<file path="src/rtl/lsu_dmem_if.sv">
// RV32I load/store unit: load align/extend, SW direct write, SB/SH as a stalled read-modify-write.
// Optional macro LSU_MISALIGN_TRAP_EN flags misaligned half/word accesses and suppresses them.
module lsu_dmem_if #(
  parameter int DATA  = 32,
  parameter int ADDR  = 32,
  parameter int WADDR = 8
) (
  input  logic             clk,
  input  logic             rst,
  input  logic             mem_read,
  input  logic             mem_write,
  input  logic [2:0]       funct3,
  input  logic [ADDR-1:0]  addr,
  input  logic [DATA-1:0]  wdata,
  output logic [DATA-1:0]  rdata,
  output logic             stall,
  output logic             misaligned,
  output logic [WADDR-1:0] dm_ra,
  input  logic [DATA-1:0]  dm_rd,
  output logic [WADDR-1:0] dm_wa,
  output logic [DATA-1:0]  dm_wd,
  output logic             dm_we
);

  typedef enum logic {IDLE, RMW} state_e;

  state_e           state_q, state_d;
  logic [WADDR-1:0] addr_q;
  logic [3:0]       be_q;
  logic [DATA-1:0]  data_q, old_q;

  logic [1:0] off;
  logic       f_b, f_h, f_w, f_bu, f_hu;
  logic       mis, sbsh_req, sw_req;
  logic [7:0]  ld_b;
  logic [15:0] ld_h;
  logic [3:0]  be_d;
  logic [DATA-1:0] rep_d, merged;
  logic        unused;

  assign unused = ^addr[ADDR-1:WADDR+2];
  assign dm_ra  = addr[WADDR+1:2];
  assign off    = addr[1:0];

  assign f_b  = (funct3 == 3'b000);
  assign f_h  = (funct3 == 3'b001);
  assign f_w  = (funct3 == 3'b010);
  assign f_bu = (funct3 == 3'b100);
  assign f_hu = (funct3 == 3'b101);

`ifdef LSU_MISALIGN_TRAP_EN
  assign mis = ~rst & ((mem_read  & (((f_h | f_hu) & off[0]) | (f_w & (off != 2'b00)))) |
                       (mem_write & ((f_h & off[0])          | (f_w & (off != 2'b00)))));
`else
  assign mis = 1'b0;
`endif
  assign misaligned = mis;

  assign sbsh_req = mem_write & (f_b | f_h) & ~mis;
  assign sw_req   = mem_write & f_w & ~mis;

  // Halfword selection uses off[1] only, so unaligned halfwords fall back to the aligned one.
  assign ld_b = dm_rd[{off, 3'b000} +: 8];
  assign ld_h = off[1] ? dm_rd[31:16] : dm_rd[15:0];

  always_comb begin
    rdata = '0;
    if (mem_read && !rst && !mis) begin
      if (f_b)       rdata = {{24{ld_b[7]}}, ld_b};
      else if (f_bu) rdata = {24'd0, ld_b};
      else if (f_h)  rdata = {{16{ld_h[15]}}, ld_h};
      else if (f_hu) rdata = {16'd0, ld_h};
      else if (f_w)  rdata = dm_rd;
    end
  end

  always_comb begin
    be_d  = f_b ? (4'b0001 << off) : (4'b0011 << {off[1], 1'b0});
    rep_d = f_b ? {4{wdata[7:0]}} : {2{wdata[15:0]}};
  end

  always_comb begin
    merged = old_q;
    for (int i = 0; i < 4; i++)
      if (be_q[i]) merged[8*i +: 8] = data_q[8*i +: 8];
  end

  always_comb begin
    state_d = state_q;
    case (state_q)
      IDLE: if (sbsh_req) state_d = RMW;
      RMW:  state_d = IDLE;
      default: state_d = IDLE;
    endcase
  end

  assign stall = ~rst & (state_q == IDLE) & sbsh_req;
  assign dm_we = ~rst & ((state_q == RMW) | ((state_q == IDLE) & sw_req));
  assign dm_wa = (state_q == RMW) ? addr_q : dm_ra;
  assign dm_wd = (state_q == RMW) ? merged : wdata;

  always_ff @(posedge clk) begin
    if (rst) begin
      state_q <= IDLE;
      addr_q  <= '0;
      be_q    <= '0;
      data_q  <= '0;
      old_q   <= '0;
    end else begin
      state_q <= state_d;
      if (state_q == IDLE && sbsh_req) begin
        addr_q <= dm_ra;
        be_q   <= be_d;
        data_q <= rep_d;
        old_q  <= dm_rd;
      end
    end
  end

endmodule
</file>
<file path="config.mk">
export PLATFORM = asap7
export DESIGN_NAME = lsu_dmem_if
export DESIGN_NICKNAME = d
export VERILOG_FILES = /design/src/rtl/lsu_dmem_if.sv
export SDC_FILE = /design/constraint.sdc
export NUM_CORES = 1
export LEC_CHECK = 0
export BUFFER_PORTS_ARGS = -buffer_cell BUFx2_ASAP7_75t_R
export CORE_MARGIN = 1.5
export CORE_UTILIZATION = 51
export CORNER = TC
export DETAILED_ROUTE_END_ITERATION = 8
export PLACE_DENSITY_LB_ADDON = 0.15
export SYNTH_ARGS = -nofsm -noshare
export SYNTH_HDL_FRONTEND = slang
export SYNTH_SLANG_ARGS = --single-unit
</file>
<file path="constraint.sdc">
# times in ps, capacitances in fF
create_clock -name clk -period 355 [get_ports clk]
set_clock_uncertainty 20 [all_clocks]
set_input_delay 35.5 -clock clk [delete_from_list [all_inputs] [get_ports clk]]
set_output_delay 35.5 -clock clk [all_outputs]
set_load 1 [all_outputs]
</file>
==> results of run 1 <==
==> registers in the layout, summed over array words and instances, names as in the netlist <==
register  flops
be_q          4
old_q        32
addr_q        8
data_q       16
state_q       1
==> final cells by class <==
cell class / count / area, µm² / share of cell area, %
clock buffers: 14 / 2.100 / 2.635
clock inverters: 1 / 0.07290 / 0.09149
inverters: 31 / 1.371 / 1.720
multi-input cells: 368 / 38.29 / 48.05
flip-flops and latches: 61 / 17.79 / 22.32
well taps: 80 / 2.333 / 2.928
tie cells: 1 / 0.04374 / 0.05489
repair buffers: 238 / 17.69 / 22.20
==> power by group through the flow <==
stage	clock network (mW)	registers [mW]	logic, mW
2_1_floorplan	0	0.232	0.0858
3_3_place_gp	0	0.235	0.121
3_5_place_dp	0	0.235	0.122
4_1_cts	0.190	0.227	0.134
5_1_grt	0.197	0.228	0.142
6_report	0.190	0.227	0.135
==> cells in the final DEF, fill, tap and decap left out, types with 9 or more instances in the layout <==
| cell type | n |
|---|---|
| AND2x2 | 17 |
| AND3x1 | 30 |
| AO21x1 | 43 |
| BUFx2 | 228 |
| BUFx3 | 9 |
| BUFx4 | 9 |
| DFFHQNx1 | 61 |
| INVx1 | 30 |
| NAND2x1 | 96 |
| OA211x2 | 90 |
| OA21x2 | 52 |
==> routing by layer <==
metal	vias up	track usage [%]	share of wire [%]
M1	2215	-	-
M2	2964	24.61	38
M3	455	17.97	43
M4	83	4.269	14
M5	0	3.395	4.5
M6	0	0	0
M7	-	0	0
==> critical path: cells and delay by family, from the launching register on <==
family,cells,cell delay [ps]
flops,1,113
compound gates,2,66
buf+inv,1,20
simple gates,1,17
==> logic make-up (layout without fill, tap and decap cells) <==
logic type / Yosys count / count (layout) / share of synthesized area (%)
AO/OA/AOI/OAI: 213 / 213 / 39.07
AND/OR/NAND/NOR: 155 / 155 / 22.11
buffers and inverters: 90 / 284 / 10.32
flip-flops: 61 / 61 / 28.42
other: 1 / 1 / 0.06990
==> through the flow <==
step / power [mW] / cells / utilization, % / hold slack, ps
2_1_floorplan: 0.3176 / 520 / - / 34.90
3_3_place_gp: 0.3560 / 714 / 61.12 / 38.37
3_5_place_dp: 0.3573 / 714 / 61.12 / 37.81
4_1_cts: 0.5516 / 790 / 66.70 / 0.6040
5_1_grt: 0.5665 / 794 / 66.97 / 0.03203
6_report: 0.5518 / 794 / 66.97 / 2.888
==> final timing paths <==
path,startpoint,endpoint,slack [ps],cells after the start
worst max register to register,state_q,be_q[3],75,6
worst max-delay path,be_q[0],dm_wd[2],17,4
worst min-delay path,dm_rd[3],old_q[3],3,3
worst min register to register,data_q[27],data_q[27],39,1
==> timing repair <==
item                                    in CTS  in global routing
endpoints found under the setup margin      32                 32
pin swaps                                    0                 14
endpoints found under the hold margin       58                  4
resized for setup                            2                  2
hold buffers                                61                  4
==> reports/results.env, run 1 <==
STATUS='completed'
DRT_WL_CELL_UM=2.151
DIE_AREA_UM2=198.2
CTS_MAX_LEVEL=3
REMAINING_DRC_ERRORS=0
WL_M2_UM=652
P_SW_mW=0.1460
MAXCAPVIOLATIONS=0
YOSYS_TOP_CELL_AREA_SHARE_PCT=28.42
CTS_TREE='built'
FINAL.PERIOD_UTILIZATION_PCT=95.16
DIE_HEIGHT_UM=14.08
TIMING_WORST_SLEW_PIN_VALUE_PS=143.3
MAX_FREQ_MHz=2960
SYNTH_AREA_UM2=62.58
RELSLEWSLACK_PCT=55.22
TIMING.CRITICAL_PATH.REQUIRED_PS=300
M4ROUTEDLENGTH_UM=240
SYNTHCELLS=520
ASYNC_SET_OR_RESET_FLOP_FRACTION_IN_THE_SYNTHESIZED_NETLIST_PCT=0
SYNTH.LIB_CELLS_USED.DISTINCT=27
CLKLATENCYLATEPIN_PS=61
PORT_BUFFERS=162
CTS.CLK_SLEW.WORST_PATHS_PS=21
INTERNAL-POWER_mW=0.4056
DIE-WIDTH_UM=14.08
TOP_LEVEL_PORTS=186
M3_LENGTH_UM=738
LAYOUT.FILLER_CELLS=642
POWER-PER-CELL-AREA_mW_PER_MM2=6925
INSTANCE_AREA_AFTER_PLACEMENT_UM2=72.71
STD_CELL_ROWS=40
PATH_CELLS='NAND2x1 -> OA211x2 -> AO21x1 -> BUFx2'
POST_DRT_VIA_CELL_RATIO=7.200
CLOCK_SINKS=61
HOLD_PATH_CLASS='in2reg'
CTS_MADE_BUFFERS=9
GRT-OVFL-TOTAL=0
DESIGN_AREA_UM2=79.68
PIN_COUNT_OF_THE_BIGGEST_NET_ENTERING_GLOBAL_ROUTING=107
VDD.IR_DROP.WORST_mV=5.414
SYN_AREA_PER_CELL_UM2=0.1203
YS_TOP_CELLS_BY_COUNT='NAND2x1 (96), OA211x2 (90), DFFHQNx1 (61)'
CLOCK_POWER_SHARE_PCT=34.4
FIRST_DRT_ITERATION_DRCS=143
POSTCTSSETUPREPAIRBUFS=0
DESIGN.CORE.AREA_UM2=119.0
INITIAL_UTIL_PCT=52.60
GP_CONGESTION=0.5552
LAYOUT_AREA_OVERHEAD_PCT=27.33
WORST-PATH-MAX-FANOUT=17
POWER.LEAKAGE_nW=74.46
SYNTH_AREA_LEADERS='DFFHQNx1 (28%), OA211x2 (17%), NAND2x1 (13%)'
CP-END-KIND='output pin'
FINAL_PERIOD_MINUS_WORST_SETUP_SLACK_PS=337.8
SYNTH-SEQ-AREA-SHARE_PCT=28.42
ROUTE.ANTENNA.REMAINING_NETS=0
POST-DP-HPWL_UM=1273
SETUP_SLACK_PS=17.20
WORST_STAGE_DELAY_ON_THE_CRITICAL_PATH_PS=113
NUMBER_OF_GLOBAL_ROUTE_VIAS_BEFORE_REPAIR=5303
DRT-PASS1-ITER-COUNT=4
CRIT_PATH_LAUNCH_TYPE='flip-flop'
SYNTH_NETS=623
FIN_SETUP_TNS_PS=0
GRT_PASS1_WL_UM=2629
SWITCH_SHARE_PCT=26.47
WORST_PATH_MAX_DELAY_CELL='DFFHQNx1'
GRT.TOTAL_USAGE_PCT=10.20
LAYOUT-DRIVE-GT1-SHARE_PCT=60.08
CLOCKROOTBUFFER='BUFx4'
DOMINANTREGCELLSYNTH='DFFHQNx1'
MAX-CLOCK-PATH-BUFFERS=2
PWR-SHARE-SEQ_PCT=41.2
YOSYSTOPAREACELL='DFFHQNx1'
P_COMB_SHARE_PCT=24.4
LEADING_CELL_TYPE_BY_NUMBER_OF_INSTANCES_AFTER_SYNTHESIS='NAND2x1'
VIAS=5717
WL_UM=1708
SYNTH.FF_LATCH_COUNT=61
FINAL-MAX-SLEW-VIOLATION-COUNT=0
REPORT.FINAL.HOLD_VIOL_COUNT=0
CRIT_ARRIVAL_PS=282
COUNT_OF_ENDPOINTS_FAILING_SETUP_IN_THE_FINAL_REPORT=0
DIODES_INSERTED=0
PLACE_WS_PS=54.11
CRITICALPATHCATEGORY='reg2out'
YOSYS_WARNINGS=1
FINALNETCOUNT=813
RSZ0062_AT_GRT='false'
Note: power is estimated with default switching activity, not from simulation.
==> inputs of run 2 (changes only) <==
--- a/config.mk
+++ b/config.mk
@@ -5,7 +5,7 @@
 export SDC_FILE = /design/constraint.sdc
 export NUM_CORES = 1
 export LEC_CHECK = 0
-export BUFFER_PORTS_ARGS = -buffer_cell BUFx2_ASAP7_75t_R
+export BUFFER_PORTS_ARGS = -buffer_cell BUFx4_ASAP7_75t_R
 export CORE_MARGIN = 1.5
 export CORE_UTILIZATION = 51
 export CORNER = TC
==> run 2 against run 1 <==
Against the previous run: clock-buffer cell count shrank 3; global-route usage is 0.11 points lower; sequential share of layout area decreased by 0.77 points; first-iteration DRC count rose by 2.8%; register-to-register slack lost 41 ps; critical path depth increased by 1; wire length is 1.3% lower; clock power shrank 32%; non-clock buffer count shrank 16; largest power group unchanged.
==> reports/results.env, run 2 (synthesized netlist as in run 1, its figures left out) <==
FIRST_DRT_ITERATION_DRCS=147  # +2.8%
GRT_PASS1_WL_UM=2590  # -1.5%
CTS_MADE_BUFFERS=9  # unchanged
FIN_SETUP_TNS_PS=0  # unchanged
POST_DRT_VIA_CELL_RATIO=7.193  # -0.10%
STATUS='completed'
CTS.CLK_SLEW.WORST_PATHS_PS=20  # about the same
REMAINING_DRC_ERRORS=0  # unchanged
CLOCK_SINKS=61  # unchanged
INITIAL_UTIL_PCT=52.60  # unchanged
WORST_STAGE_DELAY_ON_THE_CRITICAL_PATH_PS=63  # -50 ps
DIODES_INSERTED=0  # unchanged
DRT_WL_CELL_UM=2.167  # +0.74%
CTS_MAX_LEVEL=3  # unchanged
CLOCKROOTBUFFER='BUFx4'
USE_M4_PCT=3.869  # -0.40 points
RELSLEWSLACK_PCT=54.49  # -0.73 points
DESIGN.CORE.AREA_UM2=119.0  # unchanged
GP_CONGESTION=0.5606  # +0.97%
VDD.IR_DROP.WORST_mV=4.115  # -24%
COUNT_OF_ENDPOINTS_FAILING_SETUP_IN_THE_FINAL_REPORT=0  # unchanged
DRT-PASS1-ITER-COUNT=4  # unchanged
POST_LAYOUT_NONFILLER_INSTANCES=778  # -2.0%
STD_CELL_ROWS=40  # unchanged
DP.CELLS=712  # -0.28%
LAYOUT-DRIVE-GT1-SHARE_PCT=59.31  # -0.77 points
REG.LARGEST.LIST='old_q: 32 flops, data_q: 16 flops, addr_q: 8 flops'
GRT_USE_M2_PCT=24.03  # -0.58 points
MAX_FREQ_MHz=2862  # -3.3%
MAX-CLOCK-PATH-BUFFERS=2  # unchanged
CP-END-KIND='output pin'
FINAL-MAX-SLEW-VIOLATION-COUNT=0  # unchanged
GRT-OVFL-TOTAL=0  # unchanged
CRIT_ARRIVAL_PS=294  # +12 ps
MAXCAPVIOLATIONS=0  # unchanged
NUMBER_OF_FLIP_FLOPS_IN_THE_LARGEST_REGISTER=32  # unchanged
CPLARGESTDELAYFAMILY='buffers and inverters'
TOP_LEVEL_PORTS=186  # unchanged
DIE_AREA_UM2=198.2  # unchanged
PIN_COUNT_OF_THE_BIGGEST_NET_ENTERING_GLOBAL_ROUTING=107  # unchanged
PORT_BUFFERS=162  # unchanged
TIMING.REG2REG.SETUP_SLACK_PS=33  # -41 ps
FINAL.PERIOD_UTILIZATION_PCT=98.43  # +3.3 points
LARGEST-REGISTER='old_q'
TIMING.CRITICAL_PATH.REQUIRED_PS=300  # about the same
POST-DP-HPWL_UM=1276  # +0.20%
HOLD_PATH_CLASS='in2reg'
LAYOUT_AREA_OVERHEAD_PCT=31.90
POSTCTSSETUPREPAIRBUFS=0  # unchanged
FINAL_PERIOD_MINUS_WORST_SETUP_SLACK_PS=349.4  # +11.63 ps
M3_USAGE_PCT=17.88  # -0.092 points
DIE-WIDTH_UM=14.08  # unchanged
COMMONEST_NON_FILL_NON_TAP_CELL_IN_THE_LAYOUT='BUFx4'
PATH_BUF_INV=3  # +2
WORST_PATH_MAX_DELAY_CELL='DFFHQNx1'
POWER.LEAKAGE_nW=81.70  # +9.7%
WL_UM=1686  # -1.3%
VIAS=5596  # -2.1%
CRITICALPATHCATEGORY='reg2out'
CLKLATENCYLATEPIN_PS=60  # about the same
DIE_HEIGHT_UM=14.08  # unchanged
CRIT_PATH_LAUNCH_TYPE='flip-flop'
FINALNETCOUNT=797  # -2.0%
GRT.BUSIEST_LAYER='M2'
GRT.TOTAL_USAGE_PCT=10.09  # -0.11 points
ROUTE.ANTENNA.REMAINING_NETS=0  # unchanged
REPORT.FINAL.HOLD_VIOL_COUNT=0  # unchanged
RSZ0062_AT_GRT='true'
TIMING_WORST_SLEW_PIN_VALUE_PS=145.6  # +2.351 ps
POWER-PER-CELL-AREA_mW_PER_MM2=6139  # -11%
PATH_CELLS='INVx3 -> BUFx10 -> OA211x2 -> AO21x1 -> BUFx4'
WORST-PATH-MAX-FANOUT=30  # +13
COMMONEST_CELLS_AFTER_ROUTING_FILL_AND_TAPS_ASIDE='BUFx4 (172), NAND2x1 (96), OA211x2 (90), DFFHQNx1 (61)'
NUMBER_OF_GLOBAL_ROUTE_VIAS_BEFORE_REPAIR=5166  # -2.6%
CTS_TREE='built'
==> run 2: repair_timing <==
action                                  4_1_cts  5_1_grt
endpoints found under the setup margin        1       17
gates resized for setup                       1        3
hold endpoints to repair                     58        0
pin swaps                                     0        0
hold buffers                                 51        0
==> run 2: cell type report <==
type | count | area, µm²
Clock inverter | 4 | 0.2916
Clock buffer | 11 | 1.108
Timing Repair Buffer | 222 | 21.29
Tie cell | 1 | 0.04374
Multi-Input combinational cell | 368 | 38.30
Fill cell | 622 | 36.44
Inverter | 31 | 1.385
Tap cell | 80 | 2.333
Sequential cell | 61 | 17.79
==> run 2: power breakdown <==
part	internal [mW]	switching [mW]
Combinational	0.0891	0.0599
Sequential	0.217	0.0108
Clock	0.0577	0.0725
Total	0.363	0.143
==> run 2: path summary, 6_finish.rpt <==
kind,from,endpoint,cells after the start
worst max-delay path,state_q,dm_wd[23],5
worst min-delay path,wdata[15],data_q[15],4
worst max register to register,state_q,be_q[1],6
worst min register to register,data_q[29],data_q[29],1
==> run 2: metrics by stage <==
step	area [µm²]	setup slack (ps)	hold slack, ps	power [mW]	utilization, %
after floorplan	62.58	99.97	34.90	0.3176	-
after CTS	82.45	6.362	3.962	0.5073	69.30
after detailed placement	77.32	39.34	38.13	0.3742	64.99
after global placement	77.32	43.42	38.37	0.3730	64.99
final	82.54	5.571	5.607	0.5067	69.38
after global routing	82.54	-2.999	2.619	0.5220	69.38
==> run 2: layer usage <==
layer | up-vias | wire, µm
M7 | - | 0
M4 | 83 | 202
M3 | 381 | 735
M5 | 0 | 81
M1 | 2183 | -
M2 | 2949 | 666
M6 | 0 | 0
==> run 2: worst register-to-register path: stages, from the launching register on <==
cell and delay (ps):
DFFHQNx1 63, INVx3 28, OR4x1 45, BUFx10 49, OR3x1 73, AOI21x1 14
BUFx2 21
==> inputs of run 3 (changes only) <==
--- a/config.mk
+++ b/config.mk
@@ -6,6 +6,7 @@
 export NUM_CORES = 1
 export LEC_CHECK = 0
 export BUFFER_PORTS_ARGS = -buffer_cell BUFx4_ASAP7_75t_R
+export CORE_ASPECT_RATIO = 1.75
 export CORE_MARGIN = 1.5
 export CORE_UTILIZATION = 51
 export CORNER = TC
==> run 3 against run 2 <==
Against the previous run: clock-buffer cell count rose by 4; hold slack got worse by 1.6 ps; setup slack improved by 1.1 ps; fmax rose by 0.32%; flip-flop and latch count did not move; critical path type unchanged; power rose by 10%; via count fell by 0.84%; clock power rose by 41%; sequential share of layout area fell by 0.34 points; cell area rose by 1.6%; wire length rose by 0.89%; utilization rose by 1.1 points.
==> reports/results.env, run 3 (synthesized netlist as in run 1, its figures left out) <==
STD_CELL_ROWS=53  # +33%
DIE_HEIGHT_UM=17.65  # +25%
COMMONEST_NON_FILL_NON_TAP_CELL_IN_THE_LAYOUT='BUFx4'
POWER-PER-CELL-AREA_mW_PER_MM2=6671  # +8.7%
WORST-PATH-MAX-FANOUT=49  # +63%
REG.LARGEST.LIST='old_q: 32 flops, data_q: 16 flops, addr_q: 8 flops'
LAYOUT_AREA_OVERHEAD_PCT=34.02
TIMING_WORST_SLEW_PIN_VALUE_PS=147.5  # +1.847 ps
DIODES_INSERTED=0  # unchanged
VDD.IR_DROP.WORST_mV=2.650  # -36%
NUMBER_OF_GLOBAL_ROUTE_VIAS_BEFORE_REPAIR=5247  # +1.6%
GRT_PASS1_WL_UM=2636  # +1.8%
VIAS=5549  # -0.84%
CTS_MADE_BUFFERS=9  # unchanged
DRT-PASS1-ITER-COUNT=4  # unchanged
WL_UM=1701  # +0.89%
STATUS='completed'
DESIGN.CORE.AREA_UM2=119.0  # about the same
RELSLEWSLACK_PCT=53.91  # -0.58 points
CRITICALPATHCATEGORY='reg2out'
RSZ0062_AT_GRT='false'
TIMING.CRITICAL_PATH.REQUIRED_PS=300  # about the same
CLOCK_SINKS=61  # unchanged
M4ROUTEDLENGTH_UM=164  # -19%
CRIT_ARRIVAL_PS=293  # about the same
CLOCKROOTBUFFER='BUFx4'
CRIT_PATH_LAUNCH_TYPE='flip-flop'
MAXCAPVIOLATIONS=0  # unchanged
WL_M2_UM=624  # -6.3%
FIRST_DRT_ITERATION_DRCS=127  # -14%
LARGEST-REGISTER='old_q'
GRT-OVFL-TOTAL=0  # unchanged
NUMBER_OF_FLIP_FLOPS_IN_THE_LARGEST_REGISTER=32  # unchanged
DRT_WL_CELL_UM=2.113  # -2.5%
CTS.CLK_SLEW.WORST_PATHS_PS=20  # about the same
CP-END-KIND='output pin'
COUNT_OF_ENDPOINTS_FAILING_SETUP_IN_THE_FINAL_REPORT=0  # unchanged
ROUTE.ANTENNA.REMAINING_NETS=0  # unchanged
M3_LENGTH_UM=806  # +9.7%
INITIAL_UTIL_PCT=52.58  # about the same
TOP_LEVEL_PORTS=186  # unchanged
MAX_FREQ_MHz=2871  # +0.32%
DIE_AREA_UM2=200.8  # +1.3%
HOLD_PATH_CLASS='in2reg'
POST_LAYOUT_NONFILLER_INSTANCES=805  # +3.5%
POST-DP-HPWL_UM=1286  # +0.81%
REMAINING_DRC_ERRORS=0  # unchanged
FINAL.PERIOD_UTILIZATION_PCT=98.12  # -0.31 points
COMMONEST_CELLS_AFTER_ROUTING_FILL_AND_TAPS_ASIDE='BUFx4 (171), NAND2x1 (96), OA211x2 (90), DFFHQNx1 (61), BUFx2 (53)'
FINALNETCOUNT=797  # unchanged
PORT_BUFFERS=162  # unchanged
TOP_LAYER_USED='M5'
GRT.TOTAL_USAGE_PCT=10.26  # +0.17 points
REPORT.FINAL.HOLD_VIOL_COUNT=0  # unchanged
DP.CELLS=738  # +3.7%
CTS_TREE='built'
POST_DRT_VIA_CELL_RATIO=6.893  # -4.2%
POWER.LEAKAGE_nW=82.44  # +0.90%
CTS_MAX_LEVEL=3  # unchanged
POSTCTSSETUPREPAIRBUFS=0  # unchanged
DIE-WIDTH_UM=11.37  # -19%
FINAL_PERIOD_MINUS_WORST_SETUP_SLACK_PS=348.3  # -1.101 ps
PIN_COUNT_OF_THE_BIGGEST_NET_ENTERING_GLOBAL_ROUTING=107  # unchanged
MAX-CLOCK-PATH-BUFFERS=2  # unchanged
FIN_SETUP_TNS_PS=0  # unchanged
CLKLATENCYLATEPIN_PS=61  # about the same
GP_CONGESTION=0.5830  # +4.0%
FINAL-MAX-SLEW-VIOLATION-COUNT=0  # unchanged
LAYOUT-DRIVE-GT1-SHARE_PCT=59.23  # -0.085 points
==> run 3: cell types whose count changed in the layout (fill, tap and decap cells not counted), sizes merged <==
| cell | previous run | this run |
|---|---|---|
| BUF | 233 | 237 |
| INV | 35 | 32 |
==> run 3: final cells by class <==
type                       instances  area [µm²]
clock buffer                      15       2.027
clock inverter                     1     0.07290
fill                             649       35.14
inverter                          31       1.371
multi-input combinational        368       38.29
sequential                        61       17.79
tap                              106       3.091
tie                                1     0.04374
timing repair buffer             222       21.18
==> run 3: worst max-delay path, cell delays in order, from the launching register on <==
cell and delay [ps]:
DFFHQNx1 60, INVx2 11, BUFx5 40, OA211x2 58, AO21x1 23, BUFx4 26
==> run 3: what timing repair did <==
item / CTS / global route
cloned: 0 / 0
hold buffers: 51 / 0
endpoints found under the setup margin: 32 / 26
gates resized for setup: 2 / 1
endpoints found under the hold margin: 58 / 0
pin swaps: 0 / 2
==> run 3: power breakdown <==
group / switching, mW / internal (mW)
Sequential: 0.0104 / 0.216
Clock: 0.0744 / 0.108
Combinational: 0.0607 / 0.0891
Total: 0.145 / 0.414
==> run 3: final timing paths <==
path         startpoint    endpoint  slack [ps]  cells after the start
max             state_q   dm_wd[29]           7                      5
min            wdata[9]  data_q[25]           4                      4
max reg2reg     state_q  data_q[28]          78                      5
min reg2reg  data_q[26]  data_q[26]          39                      1
==> run 3: layer usage <==
metal / GRT usage (%) / up-vias
M7: 0 / -
M6: 0 / 0
M5: 4.162 / 0
M4: 3.254 / 89
M3: 20.55 / 371
M2: 22.02 / 2905
M1: - / 2184
==> run 3: stage by stage <==
stage,utilization [%],hold WS (ps),power (mW),worst slack [ps],cell area (µm²)
after floorplan,-,34.90,0.3176,99.97,62.58
after global placement,65.56,38.46,0.3732,47.06,78.02
after detailed placement,65.56,38.37,0.3743,45.68,78.02
after CTS,70.47,3.121,0.5601,8.944,83.86
after global routing,70.47,2.913,0.5739,0.1998,83.86
final,70.47,4.019,0.5594,6.672,83.86
